**src/rtl/rv32imc_types.sv**
```systemverilog
// ============================================================================
//  Module      : rv32imc_types (package)
//  Description : Shared types for the rv32imc data-memory path. Holds the
//                dmem responder state encoding and the latched request
//                record.
//  Revision    : 1.0 - initial release
// ============================================================================
`default_nettype none

package rv32imc_types;

  // Responder sequencing states
  typedef enum logic [1:0] {
    IDLE   = 2'd0,
    WAIT   = 2'd1,
    ACCESS = 2'd2,
    RESP   = 2'd3
  } dmem_rsp_state_t;

  // Request captured on accept. addr is a word address; only the low
  // SRAM_ADDR_W bits are meaningful for a given responder instance.
  typedef struct packed {
    logic [29:0] addr;
    logic [3:0]  rmask;
    logic [3:0]  wmask;
    logic [31:0] wdata;
  } dmem_req_t;

  // Width of the inline wait-state down-counter (supports 0..15 waits)
  localparam int unsigned DMEM_WCNT_W = 4;

endpackage

`default_nettype wire

```
**src/rtl/dmem_responder.sv**
```systemverilog
// ============================================================================
//  Module      : dmem_responder
//  Description : Responder end of the CPU data-memory port. Accepts
//                single-cycle read/write requests, optionally waits
//                WAIT_CYCLES cycles, performs one access on a synchronous
//                single-port SRAM and returns a one-cycle dmem_resp pulse
//                (latency WAIT_CYCLES+2 from the request cycle).
//  Ports       : clk, rst (sync, active-high)
//                dmem_addr/rmask/wmask/wdata -> request from memory stage
//                dmem_rdata/dmem_resp        -> completion to memory stage
//                sram_en/we/addr/wdata       -> SRAM macro controls
//                sram_rdata                  <- SRAM read data (1-cycle)
//                busy                        -> request outstanding
//                proto_err                   -> sticky protocol violation
//  Options     : `define DMEM_RESPONDER_PROTO_CHECK_EN enables the sticky
//                proto_err flag and simulation assertions; otherwise
//                proto_err is tied low.
//  Revision    : 1.0 - initial release
// ============================================================================
`default_nettype none

module dmem_responder
  import rv32imc_types::*;
#(
  parameter int unsigned SRAM_ADDR_W = 10,
  parameter int unsigned WAIT_CYCLES = 1
) (
  input  logic                   clk,
  input  logic                   rst,
  input  logic [31:0]            dmem_addr,
  input  logic [3:0]             dmem_rmask,
  input  logic [3:0]             dmem_wmask,
  input  logic [31:0]            dmem_wdata,
  output logic [31:0]            dmem_rdata,
  output logic                   dmem_resp,
  output logic                   sram_en,
  output logic [3:0]             sram_we,
  output logic [SRAM_ADDR_W-1:0] sram_addr,
  output logic [31:0]            sram_wdata,
  input  logic [31:0]            sram_rdata,
  output logic                   busy,
  output logic                   proto_err
);

  // Counter preload on WAIT entry; unused when there are no wait states
  localparam logic [DMEM_WCNT_W-1:0] c_WAIT_LOAD =
    (WAIT_CYCLES > 0) ? DMEM_WCNT_W'(WAIT_CYCLES - 1) : '0;
  localparam dmem_rsp_state_t c_FIRST_STATE = (WAIT_CYCLES > 0) ? WAIT : ACCESS;

  dmem_rsp_state_t        state_q, state_d;
  logic [DMEM_WCNT_W-1:0] cnt_q, cnt_d;
  dmem_req_t              req_q, req_d;

  logic w_req;
  logic w_both;
  logic w_violation;
  logic w_is_read;

  assign w_req  = |(dmem_rmask | dmem_wmask);
  assign w_both = (|dmem_rmask) && (|dmem_wmask);

  always_comb begin
    state_d     = state_q;
    cnt_d       = cnt_q;
    req_d       = req_q;
    w_violation = 1'b0;
    case (state_q)
      // RESP accepts like IDLE so the CPU can chain requests with no bubble
      IDLE, RESP: begin
        if (w_req) begin
          req_d.addr  = 30'(dmem_addr[SRAM_ADDR_W+1:2]);
          req_d.rmask = dmem_rmask;
          req_d.wmask = dmem_wmask;
          req_d.wdata = dmem_wdata;
          state_d     = c_FIRST_STATE;
          cnt_d       = c_WAIT_LOAD;
          w_violation = w_both;
        end else if (state_q == RESP) begin
          state_d = IDLE;
        end
      end
      WAIT: begin
        // Requests here are dropped without touching the latched one
        w_violation = w_req;
        if (cnt_q == '0) begin
          state_d = ACCESS;
        end else begin
          cnt_d = cnt_q - 1'b1;
        end
      end
      ACCESS: begin
        w_violation = w_req;
        state_d     = RESP;
      end
      default: state_d = IDLE;
    endcase
  end

  always_ff @(posedge clk) begin
    if (rst) begin
      state_q <= IDLE;
      cnt_q   <= '0;
      req_q   <= '0;
    end else begin
      state_q <= state_d;
      cnt_q   <= cnt_d;
      req_q   <= req_d;
    end
  end

  // A request with both masks set is treated as a write, so it returns 0
  assign w_is_read = (|req_q.rmask) && !(|req_q.wmask);

  assign dmem_resp  = (state_q == RESP);
  assign dmem_rdata = (dmem_resp && w_is_read) ? sram_rdata : 32'h0;
  // Decoded from the current state, so an ACCESS cycle that coincides with
  // rst still drives the SRAM; the reset takes effect on the next cycle.
  assign sram_en    = (state_q == ACCESS);
  assign sram_we    = sram_en ? req_q.wmask : 4'h0;
  assign sram_addr  = req_q.addr[SRAM_ADDR_W-1:0];
  assign sram_wdata = req_q.wdata;
  assign busy       = (state_q != IDLE);

`ifdef DMEM_RESPONDER_PROTO_CHECK_EN
  logic proto_err_q;

  always_ff @(posedge clk) begin
    if (rst) begin
      proto_err_q <= 1'b0;
    end else if (w_violation) begin
      proto_err_q <= 1'b1;
    end
  end

  assign proto_err = proto_err_q;

`ifndef SYNTHESIS
  a_no_violation : assert property (@(posedge clk) disable iff (rst) !w_violation)
    else $error("dmem_responder: protocol violation (overlapping request or rmask&wmask both set)");
`endif
`else
  assign proto_err = 1'b0;

  logic w_unused_violation;
  assign w_unused_violation = w_violation;
`endif

  // Address bits outside the SRAM word range are intentionally ignored
  logic w_unused_addr;
  assign w_unused_addr = ^{dmem_addr[31:SRAM_ADDR_W+2], dmem_addr[1:0],
                           req_q.addr[29:SRAM_ADDR_W]};

endmodule

`default_nettype wire

```
**config.mk**
```make
export PLATFORM = ihp-sg13g2
export DESIGN_NAME = dmem_responder
export DESIGN_NICKNAME = d
export VERILOG_FILES = /design/src/rtl/rv32imc_types.sv /design/src/rtl/dmem_responder.sv
export SDC_FILE = /design/constraint.sdc
export NUM_CORES = 1
export LEC_CHECK = 0
export BUFFER_PORTS_ARGS = -buffer_cell sg13g2_buf_2
export CAP_MARGIN = 20
export CORE_ASPECT_RATIO = 1.25
export CORE_MARGIN = 20
export CORE_UTILIZATION = 35
export CTS_BUF_LIST = sg13g2_buf_4 sg13g2_buf_8
export CTS_CLUSTER_DIAMETER = 60
export DETAILED_ROUTE_END_ITERATION = 6
export PLACE_DENSITY = 0.61
export SETUP_SLACK_MARGIN = 0.3
export SYNTH_ARGS = -nofsm -noshare
export SYNTH_HDL_FRONTEND = slang
export SYNTH_SLANG_ARGS = --single-unit
```
**constraint.sdc**
```tcl
create_clock -name clk -period 2.8 [get_ports clk]
set_clock_uncertainty 0.05 [all_clocks]
set_input_delay 0.14 -clock clk [delete_from_list [all_inputs] [get_ports clk]]
set_output_delay 0.14 -clock clk [all_outputs]
set_load 0.02 [all_outputs]
```
==> flow_summary.toml, run 1 <==
[run_status]
outcome = "finished, final reports clean"

[worst_setup_path]
cp.required_ns = 2.87
endpoint_kind = "register"
critPathKind = "register to register"
cp_num_buf_inv = 3
worst-path-stages = 7
cpMaxStageDelayCell = "dlygate4sd3_1"
cp_top_family = "buffers and inverters"
crit_chain = "xor2_1 > a21o_1 > buf_1 > buf_1 > nand2_1 > a21oi_1 > dlygate4sd3_1"
cp.arrival_ns = 1.80
r2r.worst_path.cells = 7
max_stage_delay_ns = 0.37
worst_path_most_repeated_cell = "buf_1"
worstSetupStartpointType = "register"
path_max_fanout = 8

[die]
row_count = 35
die_area_um2 = 26600
core-area_um2 = 14500
io_pins = 188
tap_cells = 0
initial_utilization_pct = 36.4
die_w_um = 150
die_y_um = 177

[sta]
tns_ns = 0
rsz0062_at_grt = "no"
maxSlewViolCount = 0
slew_headroom_pct = 90.2
hold_viol = 0
finalCriticalPeriod_ns = 1.73
drv_fanout = 0
finalSetupViolations = 0
period_share_pct = 61.7
clock.fmax_mhz = 579
max_slew.worst_pin.slew_ns = 0.245

[power_and_ir_drop]
power_switching_share_pct = 20.9
ir_drop_v = 0.00218
clkPwrFrac_pct = 15.8
power.leakage_nw = 486
p_per_area_nw_per_um2 = 253
p_sw_mw = 0.376
p_comb_share_pct = 17.5
power.total_mw = 1.80
pwr-share-seq_pct = 66.6
p_int_mw = 1.42

[clock_tree]
postCtsSetupBuffers = 0
insertion_delay_ns = 0.23
cts_tree = "built"
cts_hold_buffers = 4
cts_root_buf = "buf_4"
clk_pin_slew_ns = 0.05
htree_levels = 3
cts_buffer_depth = 2
cts_buffers = 9
ctsResizeCount = 0
cts.sink_count = 56

[final_layout]
design_area_um2 = 7100
fin_util_pct = 49.0
area_growth_syn_to_layout_pct = 34.5
final_cells = 550
drive_gt1_share_pct = 32.4
n_antenna_cell = 0
nNetsFinal = 658

[global_routing]
grt_usage_pct = 6.31
antenna_found_initial = 0
grt_max_degree = 9
first_global_vias = 2655
grt_pass1_wl_um = 18500
grt.overflow.total = 0

[placed_design]
dp_hpwl_um = 10700
postPlaceCellArea_um2 = 6740
globalplace.congestion = 0.536
place_inst = 527
portBuffers = 164

[drt]
viasPerCell = 4.67
routed_wl_um = 12800
wl_metal2_um = 6730
vias = 2567
drc_errors = 0
drt_iter0_drc = 71
wl_metal3_um = 6030
final_antenna_net_count = 0
drt_first_pass_iters = 4
metal4_length_um = 24
routedWlPerCell_um = 23.2

[logic_synthesis]
ys_ff_latch = 56
synth.distinct_cells = 25
syn_inst = 345
ys_warn_count = 1
seq_area_frac_synth_pct = 52.0
syn_avg_cell_area_um2 = 15.3
syn_area_um2 = 5280
synth_ff_type = "dfrbpq_1"

[job]
cap_viol_max_count = 0

[min_path]
holdCritPathClass = "input port to register"
whs_path_depth = 3
[state kept, by name (all words and copies together), names as in the netlist]
| signal | count |
|---|---|
| cnt_q | 4 |
| state_q | 2 |
| sram_wdata | 32 |
| sram_addr | 10 |
| req_q | 8 |
[cells by family (layout without fill, tap and decap cells)]
group                  count (synthesis)  count (layout)  share of synthesized area [%]
AO/OA/AOI/OAI                         58              58                           10.2
other                                  2              57                          0.275
XOR/XNOR                               1               1                          0.275
buffers and inverters                 66             216                           11.9
flip-flops                            56              56                           52.0
AND/OR/NAND/NOR                      162             162                           25.3
[stage by stage]
step / worst slack, ns / hold WS (ns)
after global placement: 1.12 / 0.236
final: 1.07 / 0.0240
after floorplan: 1.75 / 0.196
after detailed placement: 1.11 / 0.239
after CTS: 1.08 / 0.00221
after global routing: 0.921 / 0.0000817
[area by class of cell]
class | instances | area, µm²
inverters | 3 | 16.3
multi-input cells | 221 | 1890
tie cells | 57 | 414
clock buffers | 9 | 131
repair buffers | 204 | 1910
flip-flops and latches | 56 | 2740
fillers | 922 | 7380
[routing by layer]
metal	share of wire [%]	up-vias	GRT usage, %
Metal1	-	1462	-
Metal2	53	1099	15.3
Metal5	0	-	0
Metal4	0.19	0	0
Metal3	47	6	10.5
[final timing paths]
kind	from	end	slack (ns)
min reg2reg	sram_wdata[13]	sram_wdata[13]	0.25
max	state_q[1]	sram_wdata[2]	1.07
max reg2reg	state_q[1]	sram_wdata[2]	1.07
min	dmem_wdata[31]	sram_wdata[31]	0.02
[worst register-to-register path, delay by kind of cell (launching register included)]
kind / cells / stage delay, ns
XOR/XNOR: 1 / 0.17
AND/OR/NAND/NOR: 1 / 0.08
buffers and inverters: 3 / 0.82
AO/OA/AOI/OAI: 2 / 0.26
flip-flops: 1 / 0.24
[cell usage after synthesis (2+ instances only)]
cell / count / area [µm²]
a21oi_1: 54 / 490
a22oi_1: 2 / 21.7
and2_1: 38 / 345
buf_1: 49 / 356
buf_2: 5 / 45.4
buf_8: 9 / 212
dfrbpq_1: 56 / 2740
inv_1: 3 / 16.3
nand2_1: 102 / 740
nand3_1: 2 / 18.1
nor2_1: 5 / 36.3
nor2b_1: 3 / 27.2
nor4_1: 3 / 32.7
nor4_2: 3 / 65.3
[placed cells by master (no fill, tap or decap), types with 2 or more instances in the layout]
cell type      synthesis  routed
dfrbpq_1              56      56
nor4_2                 3       3
inv_1                  3       3
nor4_1                 3       3
nand3_1                2       2
a22oi_1                2       2
tiehi                  1      56
nor2b_1                3       3
nor2_1                 5       5
buf_4                  0       9
dlygate4sd3_1          0      14
buf_2                  5     164
nand2_1              102     102
and2_1                38      38
buf_1                 49      26
a21oi_1               54      54
[power by group through the flow]
stage | sequential, mW | clock [mW] | combinational [mW]
after CTS | 1.20 | 0.304 | 0.311
after floorplan | 1.20 | 0 | 0.227
after global routing | 1.20 | 0.329 | 0.352
after global placement | 1.21 | 0 | 0.303
final | 1.20 | 0.285 | 0.315
after detailed placement | 1.21 | 0 | 0.306
Power figures use the tool's default switching activity.
==> run 2: changes to the inputs <==
Clock period 2.8 ns to 1.75 ns, I/O delays scaled along.
==> flow_summary.toml, run 2 (synthesis results as in run 1) <==
[worst_setup_path]
critPathKind = "register to output port"
crit_end = "dmem_rdata[11]"
worstSetupStartpointType = "register"
r2r.worst_path.cells = 6
cp.required_ns = 1.61
reg2reg_to = "sram_wdata[16]"
r2r-start = "state_q[1]"
endpoint_kind = "output port"
crit_start = "req_q[35]"
cp.arrival_ns = 1.21
r2r_slack_ns = 0.45
path_max_fanout = 8

[drt]
vias = 2806
drt_iter0_drc = 102
viasPerCell = 4.72
routed_wl_um = 13900
drt_first_pass_iters = 4
final_antenna_net_count = 0
drc_errors = 0
routedWlPerCell_um = 23.5

[placed_design]
globalplace.congestion = 0.534
portBuffers = 164
place_inst = 529
dp_hpwl_um = 10800

[sta]
finalCriticalPeriod_ns = 1.35
maxSlewViolCount = 0
finalSetupViolations = 0
drv_fanout = 0
hold_viol = 0
max_slew.worst_pin.slew_ns = 0.244
period_share_pct = 76.9
rsz0062_at_grt = "no"
clock.fmax_mhz = 743
tns_ns = 0
slew_headroom_pct = 90.3

[clock_tree]
cts_buffers = 9
cts_root_buf = "buf_4"
cts_tree = "built"
cts.sink_count = 56
insertion_delay_ns = 0.23
cts_buffer_depth = 2
clk_pin_slew_ns = 0.05
htree_levels = 3

[global_routing]
grt.overflow.total = 0
grt_max_degree = 9
grt_pass1_wl_um = 20200
antenna_found_initial = 0
grt_usage_pct = 6.93
first_global_vias = 2901

[final_layout]
fin_util_pct = 53.8
final_cells = 594
drive_gt1_share_pct = 31.6
final_common_cell = "buf_2"
final_cell_mix = "buf_2 (169), nand2_1 (102), tiehi (56)"
largest_reg_flops = 32
n_antenna_cell = 0
area_growth_syn_to_layout_pct = 47.7
nNetsFinal = 702
nFillCells = 851

[die]
die_w_um = 150
initial_utilization_pct = 36.4
die_area_um2 = 26600
core-area_um2 = 14500
io_pins = 188
row_count = 35
die_y_um = 177
tap_cells = 0

[power_and_ir_drop]
power.total_mw = 2.95
p_per_area_nw_per_um2 = 378
ir_drop_v = 0.00554
power.leakage_nw = 462

[min_path]
min-delay-start = "dmem_rmask[2]"
holdCritPathClass = "input port to register"

[run_status]
outcome = "finished, final reports clean"

[job]
cap_viol_max_count = 0
## run 2: final cells by class
type | instances | area [µm²] | share of cell area (%)
clock buffer | 9 | 131 | 1.68
timing repair buffer | 248 | 2590 | 33.3
tie | 57 | 414 | 5.31
multi-input combinational | 221 | 1890 | 24.3
inverter | 3 | 16.3 | 0.210
sequential | 56 | 2750 | 35.3
## run 2: how the worst min path moves through the flow
stage / cells after the start / end / slack, ns
detailed placement: 3 / sram_wdata[28] / 0.21
global placement: 3 / sram_wdata[24] / 0.21
floorplan: 2 / req_q[32] / 0.14
global route: 5 / state_q[0] / 0.15
finish: 5 / state_q[0] / 0.15
CTS: 5 / state_q[0] / 0.13
## run 2: what timing repair did
item / 4_1_cts / 5_1_grt
resized for setup: 3 / 7
hold buffers: 51 / 0
hold endpoints to repair: 51 / 0
setup buffers: 2 / 3
setup endpoints to repair: 16 / 19
pin swaps: 1 / 1
## run 2: metal layers
layer | GRT usage (%) | vias to the layer above | routed length [µm]
Metal4 | 0 | 0 | 87
Metal2 | 18.1 | 1241 | 7660
Metal1 | - | 1549 | -
Metal5 | 0 | - | 0
Metal3 | 10.4 | 16 | 6190
## run 2: through the flow
stage | area, µm² | hold slack [ns] | worst slack, ns
6_report | 7790 | 0.147 | 0.404
2_1_floorplan | 5680 | 0.143 | 0.751
4_1_cts | 7740 | 0.133 | 0.312
3_5_place_dp | 6760 | 0.212 | 0.334
5_1_grt | 7790 | 0.153 | 0.307
3_3_place_gp | 6760 | 0.209 | 0.370
## run 2: critical path, stage by stage, from the launching register on
cell,delay (ns)
dfrbpq_2,0.20
or4_1,0.22
nor3_2,0.14
buf_2,0.14
buf_8,0.09
and2_1,0.09
buf_2,0.10
## run 2: report_power, final
| group | switching [mW] | total [mW] | internal [mW] |
|---|---|---|---|
| registers | 0.0410 | 1.92 | 1.88 |
| logic | 0.310 | 0.568 | 0.259 |
| clock network | 0.271 | 0.462 | 0.190 |
==> run 3: changes to the inputs <==
Clock period 1.75 ns to 1.35 ns, I/O delays scaled along.
==> flow_summary.toml, run 3 (synthesis results as in run 1) <==
[sta]
max_slew.worst_pin.slew_ns = 0.228
drv_fanout = 0
finalCriticalPeriod_ns = 1.28
hold_viol = 0
slew_headroom_pct = 90.9
clock.fmax_mhz = 784
rsz0062_at_grt = "yes"
layout_setup_ws_ns = 0.0749
tns_ns = 0
maxSlewViolCount = 0
finalSetupViolations = 0
period_share_pct = 94.5

[power_and_ir_drop]
power.leakage_nw = 419
power.total_mw = 4.29
p_sw_mw = 0.933
p_int_mw = 3.35
p_comb_share_pct = 28.1
p_per_area_nw_per_um2 = 454
ir_drop_v = 0.0132
pwr-share-seq_pct = 58.1
power_switching_share_pct = 21.8
clkPwrFrac_pct = 13.8

[clock_tree]
insertion_delay_ns = 0.23
cts_buffers = 9
clk_pin_slew_ns = 0.05
htree_levels = 3
cts_tree = "built"
cts_buffer_depth = 2
cts_root_buf = "buf_4"
cts.sink_count = 56

[worst_setup_path]
r2r_slack_ns = 0.18
max_stage_delay_ns = 0.21
path_max_fanout = 7
cp.arrival_ns = 1.16
worstSetupStartpointType = "register"
critPathKind = "register to output port"
crit_chain = "or4_1 > nor3_2 > buf_8 > buf_8 > and2_1 > buf_2"
endpoint_kind = "output port"
cpMaxStageDelayCell = "or4_1"
worst_path_most_repeated_cell = "buf_8"
cp_top_family = "simple AND/OR/NAND/NOR gates"
cp.required_ns = 1.23
cp_num_buf_inv = 3

[final_layout]
nFillCells = 695
drive_gt1_share_pct = 49.9
largest_reg_flops = 32
final_common_cell = "buf_2"
final_cell_mix = "buf_2 (136), nand2_1 (58), tiehi (56)"
nNetsFinal = 727
n_antenna_cell = 0
area_growth_syn_to_layout_pct = 78.9

[placed_design]
place_worst_setup_slack_ns = 0.151
globalplace.congestion = 0.535
dp_hpwl_um = 10800
portBuffers = 164

[die]
die_y_um = 177
row_count = 35
initial_utilization_pct = 36.4
io_pins = 188
die_area_um2 = 26600
core-area_um2 = 14500
tap_cells = 0
die_w_um = 150

[drt]
final_antenna_net_count = 0
routed_wl_um = 15400
routedWlPerCell_um = 24.8
viasPerCell = 4.68
vias = 2900
drt_iter0_drc = 121
drc_errors = 0
drt_first_pass_iters = 4

[min_path]
holdCritPathClass = "input port to register"

[global_routing]
grt_max_degree = 9
grt_pass1_wl_um = 21400
first_global_vias = 2931
grt_usage_pct = 7.37
grt.overflow.total = 0
antenna_found_initial = 0

[job]
cap_viol_max_count = 0

[run_status]
outcome = "finished, final reports clean"
## run 3: per-layer routing
layer / part of all wire [%] / up-vias / GRT usage (%) / wire length (µm)
Metal5: 0 / - / 0 / 0
Metal4: 1.6 / 0 / 0 / 245
Metal3: 41 / 26 / 10.8 / 6310
Metal2: 57 / 1271 / 19.6 / 8790
Metal1: - / 1603 / - / -
## run 3: path summary, 6_finish.rpt
kind,depth (start not counted),end,startpoint
max,6,dmem_rdata[13],req_q[34]
min,5,state_q[0],dmem_rmask[2]
max reg2reg,8,cnt_q[0],state_q[1]
min reg2reg,2,sram_addr[6],sram_addr[6]
## run 3: per-stage QoR
step | hold WS, ns | instances | area, µm² | util, %
floorplan | 0.123 | 400 | 5680 | -
global placement | 0.188 | 537 | 6890 | 47.6
detailed placement | 0.192 | 537 | 6890 | 47.6
CTS | 0.113 | 607 | 8460 | 58.4
global route | 0.125 | 619 | 9440 | 65.2
finish | 0.129 | 619 | 9440 | 65.2
## run 3: timing repair
item | CTS | global route
resized for setup | 51 | 137
endpoints found under the hold margin | 50 | 0
hold buffers | 51 | 0
setup buffers | 10 | 12
pin swaps | 32 | 55
setup endpoints to repair | 84 | 86
## run 3: worst reg2reg max path: stages (launching register included)
cell,delay (ns)
dfrbpq_2,0.20
buf_8,0.07
xor2_1,0.15
a21o_1,0.15
buf_2,0.10
buf_8,0.09
buf_1,0.07
nand3_1,0.08
a21oi_1,0.09
## run 3: area by class of cell
class                      instances  area [µm²]  share of cell area, %
timing repair buffer             273        3840                   40.6
multi-input combinational        221        2290                   24.2
tie                               57         414                   4.38
clock buffer                       9         131                   1.38
sequential                        56        2750                   29.2
inverter                           3        16.3                  0.173
## run 3: power by group through the flow
stage	sequential [mW]	clock, mW	combinational (mW)
4_1_cts	2.48	0.632	0.835
2_1_floorplan	2.50	0	0.471
6_report	2.49	0.592	1.20
3_5_place_dp	2.52	0	0.668
5_1_grt	2.50	0.686	1.29
3_3_place_gp	2.51	0	0.661
